$ cat src/rtl/glitc_intercom_pkg.sv
// glitc_intercom_pkg: shared state encoding, counter widths and saturating increment for lane alignment.
package glitc_intercom_pkg;

    typedef enum logic [2:0] {
        ST_IDLE,
        ST_SETTLE,
        ST_CHECK,
        ST_SLIP,
        ST_LOCKED,
        ST_FAIL
    } state_t;

    localparam logic [3:0] DEF_TRAIN_PATTERN = 4'b1100;

    localparam int SLIP_W   = 4;
    localparam int MATCH_W  = 8;
    localparam int ERR_W    = 8;
    localparam int SETTLE_W = 4;
    localparam int LOSS_W   = 4;

    function automatic logic [7:0] sat_inc(input logic [7:0] v);
        return (v == 8'hff) ? v : v + 8'd1;
    endfunction

endpackage

$ cat src/rtl/glitc_intercom_align_ctrl_if.sv
// glitc_intercom_align_ctrl_if: control/status bundle between a lane aligner and its ISERDES/resync neighbour.
interface glitc_intercom_align_ctrl_if;
    import glitc_intercom_pkg::*;

    logic                align_req_i;
    logic                train_i;
    logic [3:0]          oq_i;
    logic                bitslip_o;
    logic                busy_o;
    logic                locked_o;
    logic                fail_o;
    logic [SLIP_W-1:0]   slip_count_o;
    logic [ERR_W-1:0]    err_count_o;

    modport master (
        output align_req_i, train_i, oq_i,
        input  bitslip_o, busy_o, locked_o, fail_o, slip_count_o, err_count_o
    );

    modport slave (
        input  align_req_i, train_i, oq_i,
        output bitslip_o, busy_o, locked_o, fail_o, slip_count_o, err_count_o
    );

endinterface

$ cat src/rtl/glitc_intercom_align_ctrl.sv
// glitc_intercom_align_ctrl: bitslip-based word alignment of one intercom lane against a training pattern.
// Outputs are decoded straight from registered state and counters, so nothing combinational reaches them.
import glitc_intercom_pkg::*;

module glitc_intercom_align_ctrl #(
    parameter logic [3:0]  TRAIN_PATTERN = DEF_TRAIN_PATTERN,
    parameter int unsigned SETTLE_CYCLES = 4,
    parameter int unsigned LOCK_COUNT    = 16,
    parameter int unsigned MAX_SLIPS     = 8,
    parameter int unsigned LOSS_ERRORS   = 4
) (
    input logic                        sysclk_i,
    input logic                        rst_i,
    glitc_intercom_align_ctrl_if.slave lane
);

    state_t                state_q, state_d;
    logic [SETTLE_W-1:0]   settle_q, settle_d;
    logic [MATCH_W-1:0]    match_q, match_d;
    logic [SLIP_W-1:0]     slip_q, slip_d;
    logic [ERR_W-1:0]      err_q, err_d;
    logic [LOSS_W-1:0]     loss_q, loss_d;
    logic [7:0]            loss_next;
    logic                  hit;

    assign hit       = lane.oq_i == TRAIN_PATTERN;
    assign loss_next = sat_inc(8'(loss_q));

    always_comb begin
        state_d  = state_q;
        settle_d = settle_q;
        match_d  = match_q;
        slip_d   = slip_q;
        err_d    = err_q;
        loss_d   = loss_q;
        case (state_q)
            ST_IDLE, ST_FAIL: begin
                if (lane.align_req_i) begin
                    state_d  = ST_SETTLE;
                    settle_d = '0;
                    match_d  = '0;
                    slip_d   = '0;
                    err_d    = '0;
                    loss_d   = '0;
                end
            end
            ST_SETTLE: begin
                if (settle_q == SETTLE_W'(SETTLE_CYCLES - 1)) begin
                    state_d = ST_CHECK;
                    match_d = '0;
                end else begin
                    settle_d = settle_q + 1'b1;
                end
            end
            ST_CHECK: begin
                if (hit) begin
                    if (match_q == MATCH_W'(LOCK_COUNT - 1)) begin
                        state_d = ST_LOCKED;
                        loss_d  = '0;
                    end else begin
                        match_d = match_q + 1'b1;
                    end
                end else begin
                    state_d = (slip_q < SLIP_W'(MAX_SLIPS)) ? ST_SLIP : ST_FAIL;
                end
            end
            ST_SLIP: begin
                slip_d   = slip_q + 1'b1;
                settle_d = '0;
                state_d  = ST_SETTLE;
            end
            ST_LOCKED: begin
                // A restart request outranks a loss-of-lock on the same cycle and clears err_count.
                if (lane.align_req_i) begin
                    state_d  = ST_SETTLE;
                    settle_d = '0;
                    match_d  = '0;
                    slip_d   = '0;
                    err_d    = '0;
                    loss_d   = '0;
                end else if (lane.train_i && !hit) begin
                    err_d = sat_inc(err_q);
                    if (loss_next == 8'(LOSS_ERRORS)) begin
                        state_d  = ST_SETTLE;
                        settle_d = '0;
                        match_d  = '0;
                        slip_d   = '0;
                        loss_d   = '0;
                    end else begin
                        loss_d = loss_next[LOSS_W-1:0];
                    end
                end else begin
                    loss_d = '0;
                end
            end
            default: state_d = ST_IDLE;
        endcase
    end

    always_ff @(posedge sysclk_i) begin
        if (rst_i) begin
            state_q  <= ST_IDLE;
            settle_q <= '0;
            match_q  <= '0;
            slip_q   <= '0;
            err_q    <= '0;
            loss_q   <= '0;
        end else begin
            state_q  <= state_d;
            settle_q <= settle_d;
            match_q  <= match_d;
            slip_q   <= slip_d;
            err_q    <= err_d;
            loss_q   <= loss_d;
        end
    end

    assign lane.bitslip_o    = state_q == ST_SLIP;
    assign lane.busy_o       = (state_q == ST_SETTLE) || (state_q == ST_CHECK) || (state_q == ST_SLIP);
    assign lane.locked_o     = state_q == ST_LOCKED;
    assign lane.fail_o       = state_q == ST_FAIL;
    assign lane.slip_count_o = slip_q;
    assign lane.err_count_o  = err_q;

endmodule

$ cat src/flat_wrapper.sv
// flat-port wrapper written by rule: the top's interface ports become plain ports
module glitc_intercom_align_ctrl_flat 
#(
    parameter logic [3:0]  TRAIN_PATTERN = DEF_TRAIN_PATTERN,
    parameter int unsigned SETTLE_CYCLES = 4,
    parameter int unsigned LOCK_COUNT    = 16,
    parameter int unsigned MAX_SLIPS     = 8,
    parameter int unsigned LOSS_ERRORS   = 4
)
  (sysclk_i, rst_i, lane_align_req_i, lane_train_i, lane_oq_i, lane_bitslip_o, lane_busy_o, lane_locked_o, lane_fail_o, lane_slip_count_o, lane_err_count_o);
  glitc_intercom_align_ctrl_if lane_i ();
  input logic sysclk_i;
  input logic rst_i;
  input wire logic [$bits(lane_i.align_req_i)-1:0] lane_align_req_i;
  input wire logic [$bits(lane_i.train_i)-1:0] lane_train_i;
  input wire logic [$bits(lane_i.oq_i)-1:0] lane_oq_i;
  output wire logic [$bits(lane_i.bitslip_o)-1:0] lane_bitslip_o;
  output wire logic [$bits(lane_i.busy_o)-1:0] lane_busy_o;
  output wire logic [$bits(lane_i.locked_o)-1:0] lane_locked_o;
  output wire logic [$bits(lane_i.fail_o)-1:0] lane_fail_o;
  output wire logic [$bits(lane_i.slip_count_o)-1:0] lane_slip_count_o;
  output wire logic [$bits(lane_i.err_count_o)-1:0] lane_err_count_o;
  assign lane_i.align_req_i = lane_align_req_i;
  assign lane_i.train_i = lane_train_i;
  assign lane_i.oq_i = lane_oq_i;
  assign lane_bitslip_o = lane_i.bitslip_o;
  assign lane_busy_o = lane_i.busy_o;
  assign lane_locked_o = lane_i.locked_o;
  assign lane_fail_o = lane_i.fail_o;
  assign lane_slip_count_o = lane_i.slip_count_o;
  assign lane_err_count_o = lane_i.err_count_o;
  glitc_intercom_align_ctrl #(.TRAIN_PATTERN(TRAIN_PATTERN), .SETTLE_CYCLES(SETTLE_CYCLES), .LOCK_COUNT(LOCK_COUNT), .MAX_SLIPS(MAX_SLIPS), .LOSS_ERRORS(LOSS_ERRORS)) u_core (.sysclk_i(sysclk_i), .rst_i(rst_i), .lane(lane_i));
endmodule
$ cat config.mk
export PLATFORM = ihp-sg13g2
export DESIGN_NAME = glitc_intercom_align_ctrl_flat
export DESIGN_NICKNAME = d
export VERILOG_FILES = /design/src/rtl/glitc_intercom_pkg.sv /design/src/rtl/glitc_intercom_align_ctrl_if.sv /design/src/rtl/glitc_intercom_align_ctrl.sv /design/src/flat_wrapper.sv
export SDC_FILE = /design/constraint.sdc
export NUM_CORES = 1
export LEC_CHECK = 0
export BUFFER_PORTS_ARGS = -buffer_cell sg13g2_buf_4
export CAP_MARGIN = 30
export CORE_AREA = 24 24 122 125
export CTS_CLUSTER_SIZE = 6
export DETAILED_ROUTE_END_ITERATION = 6
export DIE_AREA = 0 0 146 149
export PLACE_DENSITY = 0.68
export SYNTH_ARGS = -nofsm -noshare
export SYNTH_HDL_FRONTEND = slang
export SYNTH_SLANG_ARGS = --single-unit
$ cat constraint.sdc
create_clock -name sysclk_i -period 3.5 [get_ports sysclk_i]
set_input_delay 0.7 -clock sysclk_i [delete_from_list [all_inputs] [get_ports sysclk_i]]
set_output_delay 0.7 -clock sysclk_i [all_outputs]
set_load 0.005 [all_outputs]
# Yosys cells after proc, flatten, opt, wreduce, memory -nomap -nowiden
# Index checks and enable logic that the tools add are counted.
# Widths: inputs -> output; s select.
[totals] wordCells=83 out_inout_bits=16 reg_bits=31 in_bits=8
[op_classes] add_sub_neg=5 reduce_logical=17 muxes=34 eq_ne=20 order_cmp=1
[op_table] cell="$mux 8" n=10
[op_table] cell="$mux 4" n=10
[op_table] cell="$pmux 8 s4" n=1
[op_table] cell="$mux 3" n=8
[op_table] cell="$pmux 4 s3" n=2
[op_table] cell="$add 8x1->8 const B" n=2
[op_table] cell="$pmux 4 s4" n=1
[op_table] cell="$pmux 8 s2" n=1
[op_table] cell="$pmux 3 s5" n=1
[op_table] cell="$reduce_and 4->1" n=3
[op_table] cell="$reduce_and 5->1" n=2
[op_table] cell="$add 4x1->4 const B" n=2
[op_table] cell="$eq 8x3->1 const B" n=1
[op_table] cell="$eq 8x4->1 const B" n=1
[op_table] cell="$eq 8x8->1 const B" n=1
[op_table] cell="$reduce_bool 4->1" n=2
[op_table] cell="$reduce_and 7->1" n=1
[op_table] cell="$eq 3x2->1 const B" n=2
[op_table] cell="$eq 3x3->1 const B" n=2
[op_table] cell="$ne 2x1->1 const B" n=3
[op_table] cell="$ne 2x2->1 const B" n=3
[op_table] cell="$ne 3x2->1 const B" n=2
[op_table] cell="$ne 3x3->1 const B" n=2
[op_table] cell="$reduce_bool 3->1" n=2
[op_table] cell="other kinds (11)" n=12

# Logic depth before layout (Yosys ltp)
# Gate-level depths: netlist of run 1.
[depth] ltp_word=6 depth_mapped=8 depth_no_buf=6

# Least setup slack after synthesis of run 1
# No wires, ideal clock.
[synth_timing] path_kind="input to register" from="in lane_oq_i[3]" to="reg u_core.slip_q[2] (netlist: u_core.lane.slip_count_o[2])" stages=7 setup_ns=0.118 required_ns=3.382 slack_ns=1.807 path_buffers=2 arrival_time_ns=1.575 cell_sequence="and2_2 > a21o_1 > buf_4 > a221oi_1 > buf_4 > nand3_1 > mux2_1"
[synth_between] elab_chain_cells=5
[synth_rtl] element="from (decl)" line="flat_wrapper.sv:16" text="input wire logic [$bits(lane_i.oq_i)-1:0] lane_oq_i;"
[synth_rtl] element="$eq 4x4->1" line="glitc_intercom_align_ctrl.sv:26" text="assign hit = lane.oq_i == TRAIN_PATTERN;"
[synth_rtl] element="$logic_not 1->1" line="glitc_intercom_align_ctrl.sv:81" text="end else if (lane.train_i && !hit) begin"
[synth_rtl] element="$logic_and 1x1->1" line="glitc_intercom_align_ctrl.sv:81"
[synth_rtl] element="$ne 3x2->1 (no source line)"
[synth_rtl] element="$reduce_and 4->1 (no source line)"
[synth_rtl] element="to (signal assigned)" line="glitc_intercom_align_ctrl.sv:112" text="slip_q <= slip_d;"
[synth_rtl] element="to (decl)" line="glitc_intercom_align_ctrl.sv:20" text="logic [SLIP_W-1:0] slip_q, slip_d;"
# No other way between the ends.
# A chain may end at the register's enable or synchronous reset.

# Worst setup path after layout of run 1
[layout_timing] from="in lane_oq_i[3]" to="reg u_core.match_q[5]"
[layout_between] elab_chain_cells=5 word_cells_on_any_way=6 classes_between="eq/ne (3); reduce/logical (3)"
[layout_rtl] element="$eq 4x4->1 *" line="glitc_intercom_align_ctrl.sv:26"
[layout_rtl] element="$logic_not 1->1" line="glitc_intercom_align_ctrl.sv:81"
[layout_rtl] element="$logic_and 1x1->1" line="glitc_intercom_align_ctrl.sv:81"
[layout_rtl] element="$ne 3x2->1 (no source line)"
[layout_rtl] element="$reduce_and 7->1 (no source line) *"
[layout_rtl] element="to (signal assigned)" line="glitc_intercom_align_ctrl.sv:111" text="match_q <= match_d;"
[layout_rtl] element="to (decl)" line="glitc_intercom_align_ctrl.sv:19" text="logic [MATCH_W-1:0] match_q, match_d;"
# Every way passes the cells marked *; elsewhere a longest branch is shown, timed or not.

==> results.cfg, run 1 <==
[timing]
setup_ws_ps = 1610
slew_violations = 0
hold_slack_ps = 290
tightest_slew_ps = 405
rsz0062_at_grt = false
slew_headroom_pct = 83.8
fin_crit_sh_pct = 54.0
drv_fanout = 0
setup_viol = 0
hold_viol_final = 0
clock-skew-final_ps = 5.41
period_minus_slack_ps = 1890
setup_tns_ps = 0
max_freq_mhz = 529

[route]
dr_wl_metal3_mm = 2.91
drt-initial-drc-count = 156
firstDrtPassIters = 4
antenna_left = 0
wl_metal2_mm = 3.55
avgRoutedWirePerCell_um = 21.1
drcViolationCount = 0
metal4_length_um = 271
top_layer_used = Metal4
wl_mm = 6.74
vias_per_cell = 6.09
routed-via-count = 1950

[cts]
cts_resized = 0
numCtsBuffers = 9
clockRootBuffer = buf_4
cts_tree = built
clock_latency_ps = 220
h-tree-depth = 3
cts.path.max_buffers = 2
path_clk_slew_ps = 40
cts_sinks = 31
cts_setup_buffers = 0
postCtsHoldBufs = 0

[worst_setup_path]
worst_setup_path_start_kind = input port
crit_arrival_ps = 1980
cp_max_fo = 8
slowest_delay_ps = 380
cp.required_ps = 3590
r2r_cells = 8
timing.critical_path.mode_cell = a221oi_1
path_cells = buf_4 > and2_2 > a21o_1 > a221oi_1 > buf_1 > and3_1 > a221oi_1
regToRegSetupSlack_ps = 1880
path_class = input port to register
crit_path_end_kind = register
cp_slowest_cell = a221oi_1

[power]
ir_drop_mv = 1.19
seqPwrFrac_pct = 67.5
p_leak_nw = 344
combPwrFrac_pct = 7.4
p_int_mw = 0.596
power_switching_share_pct = 16.9
power.share.clock_pct = 25.0
p_sw_mw = 0.121
p_per_area_nw_per_um2 = 166

[floorplanning]
dieArea_um2 = 21800
io_pins = 24
start_util_pct = 38.9
nWellTaps = 0
fp.dieH_um = 149
fp.dieW_um = 146
row_count = 26
core_region_area_um2 = 9620

[place]
place.gp.congestion = 0.475
hpwl_mm = 5.20
pre_cts_ws_ps = 1390
io_buffers = 23
place_area_um2 = 4180

[logic_synthesis]
synth_top_area_share_pct = 40.6
synth.distinct_cells = 34
yosysWarningCount = 1
netlist_instances = 263
avgSynthCellArea_um2 = 14.2
yosys.area.top_type = dfrbpq_1
ys_seq_elements = 31
synthTopCellsByArea = dfrbpq_1, a21oi_1, o21ai_1, nand2_1, nand3_1
synthesis.area_um2 = 3740
yosysSeqAreaShare_pct = 40.6

[cells_and_area]
drive_gt1_share_pct = 12.8
num_antenna_cells = 0
stdcell_area_um2 = 4320
layout_common_cells = a21oi_1, buf_4, dfrbpq_1, tiehi
nets = 329
final_common_cell = a21oi_1
syn_to_final_growth_pct = 15.4
post-route-util_pct = 44.9

[global_routing]
overflow = 0
grt_max_degree = 9
grt_pass1_wl_mm = 10.9
grt_usage_pct = 4.50
grt_pass1_vias = 1894
antenna_found_initial = 0

[run_status]
status = complete, no violations

[hold_path]
hold_depth = 2
hp-class = register to register

[flow_run]
cap_violations = 0
## per-stage QoR
step / std cells / total power, mW
after global routing: 320 / 0.753
after detailed placement: 310 / 0.543
final: 320 / 0.718
after floorplan: 293 / 0.532
after global placement: 310 / 0.543
after CTS: 320 / 0.727
## cell usage after synthesis (all sizes together)
cell    instances
a21oi          36
dfrbpq         31
inv            21
nand2          20
o21ai          17
buf            16
nand3          16
nor2           16
nor3           15
and2           10
nand4           9
a221oi          8
nand2b          8
nor2b           7
and3            6
and4            6
a22oi           5
a21o            4
nand3b          3
nor4            3
mux2            2
or3             2
tiehi           1
xnor2           1
## cell type report
type / instances / area (um^2)
flip-flops and latches: 31 / 1520
multi-input cells: 194 / 1920
clock buffers: 9 / 131
repair buffers: 33 / 406
clock inverters: 1 / 5.44
inverters: 21 / 118
tie cells: 31 / 225
fillers: 612 / 5300
## final timing paths
path | start | endpoint
hold reg to reg | u_core.settle_q[1]$_SDFFE_PP0P_ | u_core.settle_q[1]$_SDFFE_PP0P_
setup reg to reg | u_core.state_q[2]$_SDFFE_PP0P_ | u_core.match_q[5]$_SDFFE_PP0P_
setup / recovery | lane_oq_i[3] | u_core.match_q[5]$_SDFFE_PP0P_
hold / removal | u_core.settle_q[1]$_SDFFE_PP0P_ | u_core.settle_q[1]$_SDFFE_PP0P_
## registers in the layout, summed over array words and instances (netlist names)
| signal | cells |
|---|---|
| u_core.lane.slip_count_o | 4 |
| u_core.match_q | 8 |
| u_core.state_q | 3 |
| u_core.lane.err_count_o | 8 |
| u_core.loss_q | 4 |
| u_core.settle_q | 4 |
## logic make-up after synthesis
kind of cell,count (synthesis),share of synthesized area [%]
flip-flops,31,40.6
XOR/XNOR,1,0.388
other,1,0.194
multiplexers,2,0.969
AND/OR/NAND/NOR,121,31.1
buffers and inverters,37,8.09
AO/OA/AOI/OAI,70,18.7
## power by group through the flow
stage | logic [mW] | clock network (mW) | registers, mW
floorplan | 0.0418 | 0 | 0.490
global placement | 0.0527 | 0 | 0.490
detailed placement | 0.0531 | 0 | 0.490
CTS | 0.0532 | 0.189 | 0.485
global route | 0.0601 | 0.208 | 0.485
finish | 0.0535 | 0.180 | 0.485
## layer usage
layer   vias up  track usage (%)
Metal1     1046                -
Metal3       36             6.96
Metal5        -                0
Metal4        0                0
Metal2      868             11.6
## critical path: cells and delay by family
family                 cells  cell delay (ps)
buffers and inverters      2              260
AND/OR/NAND/NOR            2              310
AO/OA/AOI/OAI              3              700
Note: power is estimated with default switching activity, not from simulation.
==> run 2: changes to the inputs <==
- ABC_AREA: unset -> 1
- CORE_AREA: 24 24 122 125 -> 24 24 118 121
- DIE_AREA: 0 0 146 149 -> 0 0 142 145
- clock period: 3.5 -> 1.8 ns (I/O delays scaled with it)
==> results.cfg, run 2 <==
[power]
total_power_mw = 2.00
p_sw_mw = 0.577
p_leak_nw = 305
power.share.clock_pct = 17.5
power_switching_share_pct = 28.9
p_per_area_nw_per_um2 = 481
ir_drop_mv = 10.5
combPwrFrac_pct = 29.2
p_int_mw = 1.42
seqPwrFrac_pct = 53.3

[worst_setup_path]
path_class = register to register
worst_setup_path_start_kind = register
crit_arrival_ps = 1480
crit_path_end_kind = register
regToRegSetupSlack_ps = 430
cp_max_fo = 8
cp.required_ps = 1910

[floorplanning]
nWellTaps = 0
start_util_pct = 39.0
fp.dieH_um = 145
core_region_area_um2 = 8850
dieArea_um2 = 20600
fp.dieW_um = 142
io_pins = 24
row_count = 25

[route]
wl_mm = 5.96
drcViolationCount = 0
drt-initial-drc-count = 124
routed-via-count = 1724
avgRoutedWirePerCell_um = 18.2
antenna_left = 0
firstDrtPassIters = 4
vias_per_cell = 5.27

[flow_run]
cap_violations = 0

[global_routing]
overflow = 0
grt_usage_pct = 4.36
busiest_layer = Metal2
grt_pass1_wl_mm = 10.0
gr-usage-metal4_pct = 0
grt_pass1_vias = 1722
antenna_found_initial = 0
grt_max_degree = 9
grt_use_metal2_pct = 10.8
grtUsagemetal3_pct = 7.02

[cts]
path_clk_slew_ps = 40
clockRootBuffer = buf_4
numCtsBuffers = 9
cts_sinks = 31
clock_latency_ps = 230
h-tree-depth = 3
cts_resized = 0
cts.path.max_buffers = 2
cts_setup_buffers = 0
postCtsHoldBufs = 0
cts_tree = built

[cells_and_area]
nFillCells = 569
stdcell_count = 327
multi_input_area_um2 = 1720
post-route-util_pct = 47.0
syn_to_final_growth_pct = 20.5
drive_gt1_share_pct = 17.4
nets = 336
num_antenna_cells = 0
layout_common_cells = nand2_1, nor2_1, buf_4
final_common_cell = nand2_1
regArea_um2 = 1520

[hold_path]
hp-class = input port to register

[logic_synthesis]
yosysMostFrequentCell = nand2_1
ys_seq_elements = 31
synthesis.area_um2 = 3450
synthTopCellsByArea = dfrbpq_1, nand2_1, nor2_1, a21oi_1, nor3_1
netlist_instances = 261
netlist_top_cells_count = nand2_1, nor2_1, dfrbpq_1, a21oi_1, inv_1
yosysWarningCount = 1
yosys.area.top_type = dfrbpq_1
synth.distinct_cells = 25
synth_top_area_share_pct = 44.0
yosysSeqAreaShare_pct = 44.0
synthFlopType = dfrbpq_1
avgSynthCellArea_um2 = 13.2

[place]
hpwl_mm = 4.66
placed_cells = 317
io_buffers = 23
place.gp.congestion = 0.509

[run_status]
status = complete, no violations

[timing]
hold_viol_final = 0
setup_tns_ps = 0
period_minus_slack_ps = 1370
fin_crit_sh_pct = 76.3
max_freq_mhz = 728
slew_violations = 0
clock-skew-final_ps = 3.86
tightest_slew_ps = 234
setup_viol = 0
rsz0062_at_grt = false
drv_fanout = 0
slew_headroom_pct = 90.7
run 2: through the flow:
| step | cell area [um^2] | setup WS, ps | hold slack (ps) |
|---|---|---|---|
| floorplan | 3670 | 597 | 280 |
| global placement | 4020 | 339 | 296 |
| detailed placement | 4020 | 333 | 296 |
| CTS | 4160 | 423 | 280 |
| global route | 4160 | 239 | 269 |
| finish | 4160 | 427 | 287 |
run 2: final timing paths:
kind	from	to	cells past startpoint
max	u_core.state_q[1]$_SDFFE_PP0P_	u_core.lane.err_count_o[2]$_SDFFE_PP0P_	12
max reg2reg	u_core.state_q[1]$_SDFFE_PP0P_	u_core.lane.err_count_o[2]$_SDFFE_PP0P_	12
min reg2reg	u_core.match_q[4]$_SDFFE_PP0P_	u_core.match_q[4]$_SDFFE_PP0P_	2
min	rst_i	u_core.match_q[3]$_SDFFE_PP0P_	2
run 2: layout make-up:
cell class | instances | area share, %
multi-input combinational | 199 | 41.4
sequential | 31 | 36.5
timing repair buffer | 29 | 9.08
tie | 31 | 5.41
inverter | 27 | 4.32
clock buffer | 9 | 3.14
clock inverter | 1 | 0.131
run 2: layer usage:
| layer | up-vias | wire, um |
|---|---|---|
| Metal2 | 740 | 3210 |
| Metal3 | 12 | 2660 |
| Metal5 | - | 0 |
| Metal4 | 0 | 89 |
| Metal1 | 972 | - |
run 2: power by group through the flow:
stage                     clock network [mW]  logic (mW)  registers (mW)
final                                  0.350       0.583            1.07
after detailed placement                   0       0.583            1.08
after global placement                     0       0.582            1.08
after global routing                   0.400       0.667            1.07
after floorplan                            0       0.418            1.06
after CTS                              0.366       0.586            1.07
run 2: cells by family after synthesis:
group,Yosys count,synth area share (%)
other,1,0.210
XOR/XNOR,3,1.26
AND/OR/NAND/NOR,155,37.7
buffers and inverters,30,5.89
flip-flops,31,44.0
AO/OA/AOI/OAI,41,10.9
run 2: worst max-delay path: stages, from the launching register on:
cell,delay [ps]
dfrbpq_1,270
inv_8,50
nand2_2,60
nor3_2,210
nand2_1,130
nand2_2,50
nor2b_2,70
inv_2,40
nor2_2,40
buf_1,140
o21ai_1,70
nand2_1,60
nor2_1,60
